$ cat config.mk
export PLATFORM = ihp-sg13g2
export DESIGN_NAME = led_code_scheduler_flat
export DESIGN_NICKNAME = d
export VERILOG_FILES = /design/src/rtl/led_code_scheduler_if.sv /design/src/rtl/led_code_scheduler.sv /design/src/flat_wrapper.sv
export SDC_FILE = /design/constraint.sdc
export NUM_CORES = 1
export LEC_CHECK = 0
export ABC_CLOCK_PERIOD_IN_PS = 3600
export BUFFER_PORTS_ARGS = -buffer_cell sg13g2_buf_2
export CORE_MARGIN = 25
export CORE_UTILIZATION = 64
export CTS_CLUSTER_DIAMETER = 60
export DETAILED_ROUTE_END_ITERATION = 10
export PLACE_DENSITY_LB_ADDON = 0.25
export SLEW_MARGIN = 10
export SYNTH_ARGS = -nofsm -noshare
export SYNTH_HDL_FRONTEND = slang
export SYNTH_SLANG_ARGS = --single-unit
$ cat constraint.sdc
create_clock -name CLK_48 -period 3.6 [get_ports CLK_48]
set_input_delay 0.36 -clock CLK_48 [delete_from_list [all_inputs] [get_ports CLK_48]]
set_output_delay 0.36 -clock CLK_48 [all_outputs]
set_load 0.05 [all_outputs]
$ cat src/rtl/led_code_scheduler_if.sv
// Requester side of the LED blink-code scheduler.
// Requester i puts its code in req_code[i*CODE_W +: CODE_W].
interface led_code_scheduler_if #(
  parameter int NUM_REQ = 3,
  parameter int CODE_W  = 4
);
  logic [NUM_REQ-1:0]        req_valid;
  logic [NUM_REQ*CODE_W-1:0] req_code;
  logic [NUM_REQ-1:0]        req_ready;

  modport master (
    output req_valid,
    output req_code,
    input  req_ready
  );

  modport slave (
    input  req_valid,
    input  req_code,
    output req_ready
  );
endinterface

$ cat src/rtl/led_code_scheduler.sv
// Round-robin scheduler that plays blink codes on the shared status LED.
// One sequence is N lit pulses separated by dark gaps, then a quiet gap.
module led_code_scheduler #(
  parameter int NUM_REQ   = 3,
  parameter int CODE_W    = 4,
  parameter int TICK_DIV  = 48000,
  parameter int ON_TICKS  = 200,
  parameter int OFF_TICKS = 200,
  parameter int GAP_TICKS = 1000
) (
  input  logic                 CLK_48,
  input  logic                 RST_N,
  led_code_scheduler_if.slave  req,
  output logic                 busy,
  output logic [1:0]           grant_id,
  output logic                 LED_A,
  output logic                 PMOD_A7,
  output logic                 PMOD_A8,
  output logic                 PMOD_A9,
  output logic                 PMOD_A10
);

  localparam int MAX_OO = (ON_TICKS > OFF_TICKS) ? ON_TICKS : OFF_TICKS;
  localparam int MAX_T  = (MAX_OO > GAP_TICKS) ? MAX_OO : GAP_TICKS;
  localparam int PW     = $clog2(TICK_DIV);
  localparam int TW     = $clog2(MAX_T + 1);

  localparam logic [1:0] S_IDLE = 2'd0;
  localparam logic [1:0] S_ON   = 2'd1;
  localparam logic [1:0] S_OFF  = 2'd2;
  localparam logic [1:0] S_GAP  = 2'd3;

  localparam logic [PW-1:0] PRE_LAST = PW'(TICK_DIV - 1);
  localparam logic [TW-1:0] ON_LAST  = TW'(ON_TICKS - 1);
  localparam logic [TW-1:0] OFF_LAST = TW'(OFF_TICKS - 1);
  localparam logic [TW-1:0] GAP_LAST = TW'(GAP_TICKS - 1);

  logic [1:0]         state;
  logic [1:0]         last;
  logic [CODE_W-1:0]  remaining;
  logic [CODE_W-1:0]  rem_dec;
  logic [PW-1:0]      presc;
  logic [TW-1:0]      tcnt;
  logic [TW-1:0]      tlast;
  logic               tick;
  logic               phase_end;
  logic               led_on;
  logic               win_valid;
  logic [1:0]         win_idx;
  logic [CODE_W-1:0]  win_code;
  logic [NUM_REQ-1:0] ready;

  function automatic logic [1:0] rr_idx(
    input logic [1:0] base,
    input int         k
  );
    int s;
    s = int'(base) + k;
    if (s >= NUM_REQ) s = s - NUM_REQ;
    return s[1:0];
  endfunction

  // Search starts just past the last winner, so every requester gets a turn.
  always_comb begin
    win_valid = 1'b0;
    win_idx   = '0;
    for (int k = 1; k <= NUM_REQ; k++) begin
      if (!win_valid && req.req_valid[rr_idx(last, k)]) begin
        win_valid = 1'b1;
        win_idx   = rr_idx(last, k);
      end
    end
  end

  assign win_code = req.req_code[int'(win_idx)*CODE_W +: CODE_W];

  always_comb begin
    ready = '0;
    if (state == S_IDLE && win_valid) ready[win_idx] = 1'b1;
  end

  assign req.req_ready = ready;

  always_comb begin
    unique case (1'b1)
      (state == S_ON):  tlast = ON_LAST;
      (state == S_OFF): tlast = OFF_LAST;
      default:          tlast = GAP_LAST;
    endcase
  end

  assign tick      = presc == PRE_LAST;
  assign phase_end = tick && (tcnt == tlast);
  assign rem_dec   = remaining - 1'b1;

  always_ff @(posedge CLK_48 or negedge RST_N) begin
    if (!RST_N) begin
      state     <= S_IDLE;
      last      <= 2'(NUM_REQ - 1);
      grant_id  <= '0;
      busy      <= 1'b0;
      led_on    <= 1'b0;
      remaining <= '0;
      presc     <= '0;
      tcnt      <= '0;
    end else begin
      if (state != S_IDLE) begin
        if (tick) begin
          presc <= '0;
          tcnt  <= phase_end ? '0 : tcnt + 1'b1;
        end else begin
          presc <= presc + 1'b1;
        end
      end
      unique case (state)
        S_IDLE: begin
          if (win_valid) begin
            last <= win_idx;
            if (win_code != '0) begin
              state     <= S_ON;
              remaining <= win_code;
              grant_id  <= win_idx;
              busy      <= 1'b1;
              led_on    <= 1'b1;
              presc     <= '0;
              tcnt      <= '0;
            end
          end
        end
        S_ON: begin
          if (phase_end) begin
            remaining <= rem_dec;
            led_on    <= 1'b0;
            state     <= (rem_dec != '0) ? S_OFF : S_GAP;
          end
        end
        S_OFF: begin
          if (phase_end) begin
            led_on <= 1'b1;
            state  <= S_ON;
          end
        end
        S_GAP: begin
          if (phase_end) begin
            busy  <= 1'b0;
            state <= S_IDLE;
          end
        end
        default: state <= S_IDLE;
      endcase
    end
  end

  assign LED_A    = ~led_on;
  assign PMOD_A7  = ~led_on;
  assign PMOD_A8  = ~busy;
  assign PMOD_A9  = ~grant_id[0];
  assign PMOD_A10 = ~grant_id[1];

endmodule

$ cat src/flat_wrapper.sv
// flat-port wrapper written by rule: the top's interface ports become plain ports
module led_code_scheduler_flat 
#(
  parameter int NUM_REQ   = 3,
  parameter int CODE_W    = 4,
  parameter int TICK_DIV  = 48000,
  parameter int ON_TICKS  = 200,
  parameter int OFF_TICKS = 200,
  parameter int GAP_TICKS = 1000
)
  (CLK_48, RST_N, busy, grant_id, LED_A, PMOD_A7, PMOD_A8, PMOD_A9, PMOD_A10, req_req_valid, req_req_code, req_req_ready);
  led_code_scheduler_if #(.NUM_REQ(NUM_REQ), .CODE_W(CODE_W)) req_i ();
  input  logic CLK_48;
  input  logic RST_N;
  output logic busy;
  output logic [1:0] grant_id;
  output logic LED_A;
  output logic PMOD_A7;
  output logic PMOD_A8;
  output logic PMOD_A9;
  output logic PMOD_A10;
  input wire logic [$bits(req_i.req_valid)-1:0] req_req_valid;
  input wire logic [$bits(req_i.req_code)-1:0] req_req_code;
  output wire logic [$bits(req_i.req_ready)-1:0] req_req_ready;
  assign req_i.req_valid = req_req_valid;
  assign req_i.req_code = req_req_code;
  assign req_req_ready = req_i.req_ready;
  led_code_scheduler #(.NUM_REQ(NUM_REQ), .CODE_W(CODE_W), .TICK_DIV(TICK_DIV), .ON_TICKS(ON_TICKS), .OFF_TICKS(OFF_TICKS), .GAP_TICKS(GAP_TICKS)) u_core (.CLK_48(CLK_48), .RST_N(RST_N), .req(req_i), .busy(busy), .grant_id(grant_id), .LED_A(LED_A), .PMOD_A7(PMOD_A7), .PMOD_A8(PMOD_A8), .PMOD_A9(PMOD_A9), .PMOD_A10(PMOD_A10));
endmodule
==> flow_metrics.env, run 1 <==
export IMPL_status="finished clean"
export IMPL_setup_viol=0
export IMPL_drv_fanout=0
export IMPL_crit_path_frequent_cell="nand4_1"
export IMPL_hold_ws_ns=0.314
export IMPL_final_setup_tns_ns=0
export IMPL_cts_tree="done"
export IMPL_max_slew_margin=0.793
export IMPL_worst_slew_pin_slew_ns=0.518
export IMPL_crit_fanout=8
export IMPL_hold_viol=0
export IMPL_vias=2101
export IMPL_report_power_total_mw=0.777
export IMPL_io_pins=28
export IMPL_cts_sinks=38
export IMPL_grt_overflow=0
export IMPL_cts_resized=0
export IMPL_synth_cells=287
export IMPL_syn_avg_cell_area_um2=15.2
export IMPL_clock_skew_final_ns=0.00592
export IMPL_finish_utilization=0.717
export IMPL_wl_per_cell_um=22.3
export IMPL_placed_area_um2=4500
export IMPL_core_um2=6480
export IMPL_htreeDepth=3
export IMPL_die_y_um=132
export IMPL_die_w_um=132
export IMPL_design_area_um2=4640
export IMPL_reg2reg_to="u_core.tcnt[5]$_DFF_PN0_"
export IMPL_ys_types=40
export IMPL_ir_worst_vdd_mv=3.17
export IMPL_tap_cells=0
export IMPL_critical_path_arrival_ns=2.12
export IMPL_ctsLongestPathBuffers=2
export IMPL_ctsHoldBuffers=0
export IMPL_path_class="reg -> reg"
export IMPL_grt_start_max_net_pins=9
export IMPL_ant_nets=0
export IMPL_cts_setup_buffers=0
export IMPL_syn_area_um2=4350
export IMPL_syn_num_nets=304
export IMPL_diodes=0
export IMPL_maxSlewViolCount=0
export IMPL_grt_pass1_vias=2164
export IMPL_port_buffers=27
export IMPL_antenna_found_initial=0
export IMPL_vias_per_cell=6.41
export IMPL_cap_viol_max_count=0
export IMPL_synthFlopType="dfrbpq_1"
export IMPL_rsz0062_at_grt="false"
export IMPL_pwr_density_cell_nw_per_um2=167
export IMPL_layout_common_cells="38 x dfrbpq_1, 27 x buf_2, 25 x inv_1, 25 x o21ai_1, 23 x nand3_1"
export IMPL_fin_crit_ns=2.01
export IMPL_final_common_cell="dfrbpq_1"
export IMPL_rr_worst_depth=9
export IMPL_core_rowCount=21
export IMPL_r2r_slack_ns=1.59
export IMPL_cts_inserted_buffers=9
export IMPL_post_dp_hpwl_mm=5.75
export IMPL_place_gp_congestion=0.496
export IMPL_layout_drive_gt1_share=0.155
export IMPL_synth_seq_area_share=0.428
export IMPL_crit_required_ns=3.71
export IMPL_clock_latency_ns=0.23
export IMPL_die_area_um2=17600
export IMPL_clk_pin_slew_worst_paths_ns=0.04
export IMPL_layout_nets=345
export IMPL_fin_crit_sh=0.558
export IMPL_grt_pass1_wl_mm=12.7
export IMPL_grt_use_total=0.0621
export IMPL_start_util=0.672
export IMPL_hp_class="reg -> reg"
export IMPL_max_freq_ghz=0.498
export IMPL_dr_first_iter_drc_count=164
export IMPL_drc=0
export IMPL_ys_seq_elements=38
export IMPL_startpoint_type="register"
export IMPL_cp_slowest_cell="nand4_1"
export IMPL_r2r_start="u_core.presc[0]$_DFF_PN0_"
export IMPL_clk_root_buffer_cell="buf_4"
export IMPL_hp_start="u_core.presc[15]$_DFF_PN0_"
export IMPL_ys_warn_count=1
export IMPL_path_cells="and4_1, nand4_1, nor4_1, nand4_1, nand2_2, buf_1, nand2b_1, nand2_1, a21o_1"
export IMPL_area_delta_synth_final_pct=6.63
export IMPL_totalWireLength_mm=7.30
export IMPL_firstDrtPassIters=5
export IMPL_p_leak_nw=139
export IMPL_min_path_cells=1
export IMPL_slowest_delay_ns=0.49
export IMPL_critPathCaptureType="register"
export IMPL_min_to="u_core.presc[15]$_DFF_PN0_"
## kinds of logic (layout without fill, tap and decap cells)
logic type      after synthesis  count (layout)  synth area share
simple gates                143             143             0.313
flops                        38              38             0.428
compound gates               62              62             0.147
xor+xnor                      3               3            0.0100
mux                           6               6            0.0267
buf+inv                      35              76            0.0763
## report_power, final
group          switching (mW)  internal [mW]  total (mW)
Sequential            0.00225          0.548       0.550
Combinational          0.0233         0.0174      0.0407
Clock                  0.0934         0.0931       0.187
## Yosys cell counts, types with 5 or more instances
cell type	count	share of area
nand2b_1	9	0.019
nand4_1	6	0.015
o21ai_1	25	0.052
a21oi_1	17	0.035
or2_1	9	0.019
inv_1	23	0.029
a221oi_1	5	0.017
dfrbpq_1	38	0.43
nor4_1	6	0.015
a21o_1	10	0.029
and2_1	10	0.021
nand3_1	23	0.048
nor3_1	10	0.021
nor2_1	22	0.037
nand2_1	20	0.033
and3_1	13	0.038
## through the flow
stage / worst slack (ns) / cells
after floorplan: 2.02 / 287
after global placement: 1.54 / 317
after detailed placement: 1.48 / 317
after CTS: 1.60 / 328
after global routing: 1.44 / 328
final: 1.59 / 328
## state kept, by name (all words and copies together) (netlist names)
register,flops
u_core.state,2
u_core.last,2
u_core.remaining,4
u_core.led_on,1
u_core.grant_id,2
u_core.presc,16
u_core.busy,1
u_core.tcnt,10
## worst max-delay path by stage
stage	from	to	slack, ns	cells past startpoint
5_1_grt	u_core.presc[3]$_DFF_PN0_	u_core.tcnt[8]$_DFF_PN0_	1.44	9
4_1_cts	u_core.presc[0]$_DFF_PN0_	u_core.remaining[2]$_DFFE_PN0P_	1.60	7
3_3_place_gp	req_req_valid[2]	u_core.tcnt[4]$_DFF_PN0_	1.54	12
2_1_floorplan	req_req_valid[0]	u_core.presc[10]$_DFF_PN0_	2.02	10
6_report	u_core.presc[0]$_DFF_PN0_	u_core.tcnt[5]$_DFF_PN0_	1.59	9
3_5_place_dp	req_req_valid[2]	u_core.tcnt[2]$_DFF_PN0_	1.48	12
## routing by layer
metal   wire (µm)  vias to the layer above  GRT usage
Metal2       4000                      943      0.164
Metal4        158                        0          0
Metal3       3140                       41     0.0924
Metal1          -                     1117          -
Metal5          0                        -          0
## layout make-up
class	count	area, µm²
Fill cell	306	1830
Timing Repair Buffer	41	347
Inverter	24	132
Sequential cell	38	1860
Clock buffer	9	131
Multi-Input combinational cell	214	2160
Clock inverter	2	10.9
## worst max-delay path, delay by kind of cell, from the launching register on
| family | cells | cell delay (ns) |
|---|---|---|
| buffers and inverters | 1 | 0.18 |
| AOI/OAI and AO/OA | 1 | 0.14 |
| DFF | 1 | 0.21 |
| and+or+nand+nor | 7 | 1.36 |
Note: power is estimated with default switching activity, not from simulation.
==> run 2, diff against run 1 <==
- ABC_AREA: unset -> 1
- ABC_CLOCK_PERIOD_IN_PS: 3600 -> 1800
- CORE_UTILIZATION: 64 -> 53
- clock period: 3.6 -> 1.8 ns (I/O delays scaled with it)
==> run 2 against run 1 <==
Effect of this change:
- total power grew to 4.3 times the previous value
- worst hold slack worse by 0.16 ns
- via count rose by 2.4%
- highest routed layer unchanged
- non-clock buffer count up 11
- area after synthesis shrank 1.5%
- register-to-register slack got worse by 1.5 ns
- largest cell class unchanged
- die area grew 12%
- clock skew shrank 0.0015 ns
- count of clock-buffer cells in the layout unchanged
- largest power group is now combinational cells
- clock power is 97% higher
- synthesized cell count increased by 15%
- sequential share of layout area down 1.7 points
==> flow_metrics.env, run 2 <==
export IMPL_syn_avg_cell_area_um2=13.0
export IMPL_fin_crit_sh=0.926
export IMPL_synth_common_cells="60 x inv_1, 50 x nand2_1, 38 x dfrbpq_1"
export IMPL_io_pins=28
export IMPL_path_class="reg -> reg"
export IMPL_ys_warn_count=1
export IMPL_wl_metal4_um=82
export IMPL_grt_pass1_vias=2048
export IMPL_ctsHoldBuffers=0
export IMPL_r2r_slack_ns=0.13
export IMPL_synth_seq_area_share=0.434
export IMPL_port_buffers=27
export IMPL_ys_seq_elements=38
export IMPL_syn_area_um2=4290
export IMPL_layout_drive_gt1_share=0.210
export IMPL_pre_cts_slack_ns=0.00476
export IMPL_placed_area_um2=4530
export IMPL_synth_area_leaders="dfrbpq_1 43%, nand2_1 8.5%, inv_1 7.6%"
export IMPL_antenna_found_initial=0
export IMPL_cts_inserted_buffers=9
export IMPL_synth_most_common_cell="inv_1"
export IMPL_clock_latency_ns=0.22
export IMPL_place_gp_congestion=0.453
export IMPL_ctsLongestPathBuffers=2
export IMPL_critPathCaptureType="register"
export IMPL_layout_common_cells="61 x inv_1, 48 x nand2_1, 36 x dfrbpq_1, 34 x o21ai_1"
export IMPL_rr_worst_depth=18
export IMPL_drc=0
export IMPL_hold_viol=0
export IMPL_final_setup_tns_ns=0
export IMPL_totalWireLength_mm=7.19
export IMPL_reg2reg_to="u_core.remaining[0]$_DFFE_PN0P_"
export IMPL_top_register="u_core.presc"
export IMPL_largest_reg_flops=16
export IMPL_p_leak_nw=202
export IMPL_clk_pin_slew_worst_paths_ns=0.04
export IMPL_wl_per_cell_um=18.6
export IMPL_r2r_start="u_core.last[0]$_DFFE_PN0P_"
export IMPL_area_delta_synth_final_pct=13.2
export IMPL_pwr_density_cell_nw_per_um2=695
export IMPL_maxSlewViolCount=0
export IMPL_critical_path_arrival_ns=1.76
export IMPL_diodes=0
export IMPL_post_dp_hpwl_mm=5.61
export IMPL_crit_required_ns=1.89
export IMPL_design_area_um2=4850
export IMPL_die_w_um=140
export IMPL_final_common_cell="inv_1"
export IMPL_ir_worst_vdd_mv=15.5
export IMPL_finalNonFillerCells=386
export IMPL_clock_skew_final_ns=0.00441
export IMPL_fin_crit_ns=1.67
export IMPL_synthFlopType="dfrbpq_1"
export IMPL_crit_fanout=7
export IMPL_hp_class="in -> async"
export IMPL_synth_top_area_frac=0.434
export IMPL_wl_metal3_mm=2.75
export IMPL_ant_nets=0
export IMPL_dr_first_iter_drc_count=83
export IMPL_startpoint_type="register"
export IMPL_firstDrtPassIters=4
export IMPL_grt_start_max_net_pins=9
export IMPL_cts_sinks=38
export IMPL_grt_use_total=0.0515
export IMPL_max_slew_margin=0.900
export IMPL_reg_top3="u_core.presc (16), u_core.tcnt (10), u_core.remaining (4)"
export IMPL_wl_metal2_mm=4.36
export IMPL_vias_per_cell=5.57
export IMPL_dp_cells=363
export IMPL_start_util=0.552
export IMPL_ys_types=27
export IMPL_core_um2=7760
export IMPL_status="finished clean"
export IMPL_worst_slew_pin_slew_ns=0.251
export IMPL_grt_pass1_wl_mm=11.7
export IMPL_drv_fanout=0
export IMPL_syn_num_nets=346
export IMPL_fin_ws_ns=0.133
export IMPL_htreeDepth=3
export IMPL_cap_viol_max_count=0
export IMPL_rsz0062_at_grt="true"
export IMPL_synth_top_area_cell="dfrbpq_1"
export IMPL_die_area_um2=19600
export IMPL_vias=2151
export IMPL_tap_cells=0
export IMPL_layout_nets=403
export IMPL_core_rowCount=23
export IMPL_grt_overflow=0
export IMPL_max_freq_ghz=0.600
export IMPL_clk_root_buffer_cell="buf_4"
export IMPL_finish_utilization=0.625
export IMPL_setup_viol=0
export IMPL_synth_cells=329
export IMPL_die_y_um=140
export IMPL_cts_tree="done"
[run 2: cell count changes in the layout (fill, tap and decap cells not counted), moves of 9 or more]
cell / before / now
a21o_1: 10 / 1
and3_1: 13 / 1
inv_1: 25 / 61
nand2_1: 20 / 48
nand2_2: 1 / 16
nand3_1: 23 / 33
nor2_1: 22 / 33
o21ai_1: 25 / 34
or2_1: 9 / 0
[run 2: logic make-up (layout without fill, tap and decap cells)]
family                 count (synthesis)  count (layout)  share of synthesized area
AO/OA/AOI/OAI                         51              51                      0.110
XOR/XNOR                               2               2                    0.00677
buffers and inverters                 69             126                      0.112
flip-flops                            38              38                      0.434
AND/OR/NAND/NOR                      169             169                      0.337
[run 2: worst max-delay path by stage]
stage                     cells past startpoint  slack [ns]                        from                         endpoint
after floorplan                              16        0.28  u_core.last[0]$_DFFE_PN0P_       u_core.presc[11]$_DFF_PN0_
after global placement                       15        0.07  u_core.last[0]$_DFFE_PN0P_  u_core.remaining[0]$_DFFE_PN0P_
after detailed placement                     16       0.005  u_core.last[0]$_DFFE_PN0P_       u_core.presc[13]$_DFF_PN0_
after CTS                                    17        0.02  u_core.last[0]$_DFFE_PN0P_  u_core.remaining[0]$_DFFE_PN0P_
after global routing                         17       -0.05  u_core.last[1]$_DFFE_PN1P_  u_core.remaining[0]$_DFFE_PN0P_
final                                        18        0.13  u_core.last[0]$_DFFE_PN0P_  u_core.remaining[0]$_DFFE_PN0P_
[run 2: critical path, cell delays in order (launching register included)]
cell      delay [ns]
dfrbpq_2        0.20
buf_8           0.09
nand2_2         0.08
nor2_1          0.09
nor2_2          0.06
nand2_2         0.03
nor2_2          0.05
inv_1           0.04
nor3_2          0.03
nor2_2          0.14
inv_2           0.08
nand2_1         0.06
nand2_2         0.06
nor2_2          0.07
nand2_2         0.07
nand2_2         0.07
o21ai_1         0.10
buf_8           0.11
o21ai_1         0.10
[run 2: routing by layer]
layer | track usage | share of wire | vias up
Metal5 | 0 | 0 | -
Metal4 | 0 | 0.011 | 0
Metal3 | 0.0721 | 0.38 | 26
Metal2 | 0.142 | 0.61 | 930
Metal1 | - | - | 1195
[run 2: final cells by class]
cell class | instances | area [µm²]
inverter | 63 | 361
timing repair buffer | 52 | 495
multi-input combinational | 222 | 1990
fill | 431 | 2910
clock inverter | 2 | 10.9
clock buffer | 9 | 131
sequential | 38 | 1870
[run 2: report_power, final]
part           switching [mW]  internal, mW  total, mW
clock                   0.183         0.186      0.369
combinational           0.980         0.568       1.55
sequential             0.0797          1.38       1.46
[run 2: repair_timing]
| item | 4_1_cts | 5_1_grt |
|---|---|---|
| setup buffers | 1 | 11 |
| resized for setup | 0 | 16 |
| endpoints found under the setup margin | 5 | 33 |
| gates cloned | 0 | 0 |
| hold endpoints to repair | 0 | 0 |
| pin swaps | 0 | 7 |
[run 2: through the flow]
step	power (mW)	hold slack, ns
finish	3.37	0.150
global route	3.61	0.130
CTS	3.20	0.147
detailed placement	2.82	0.285
global placement	2.81	0.279
floorplan	2.57	0.266
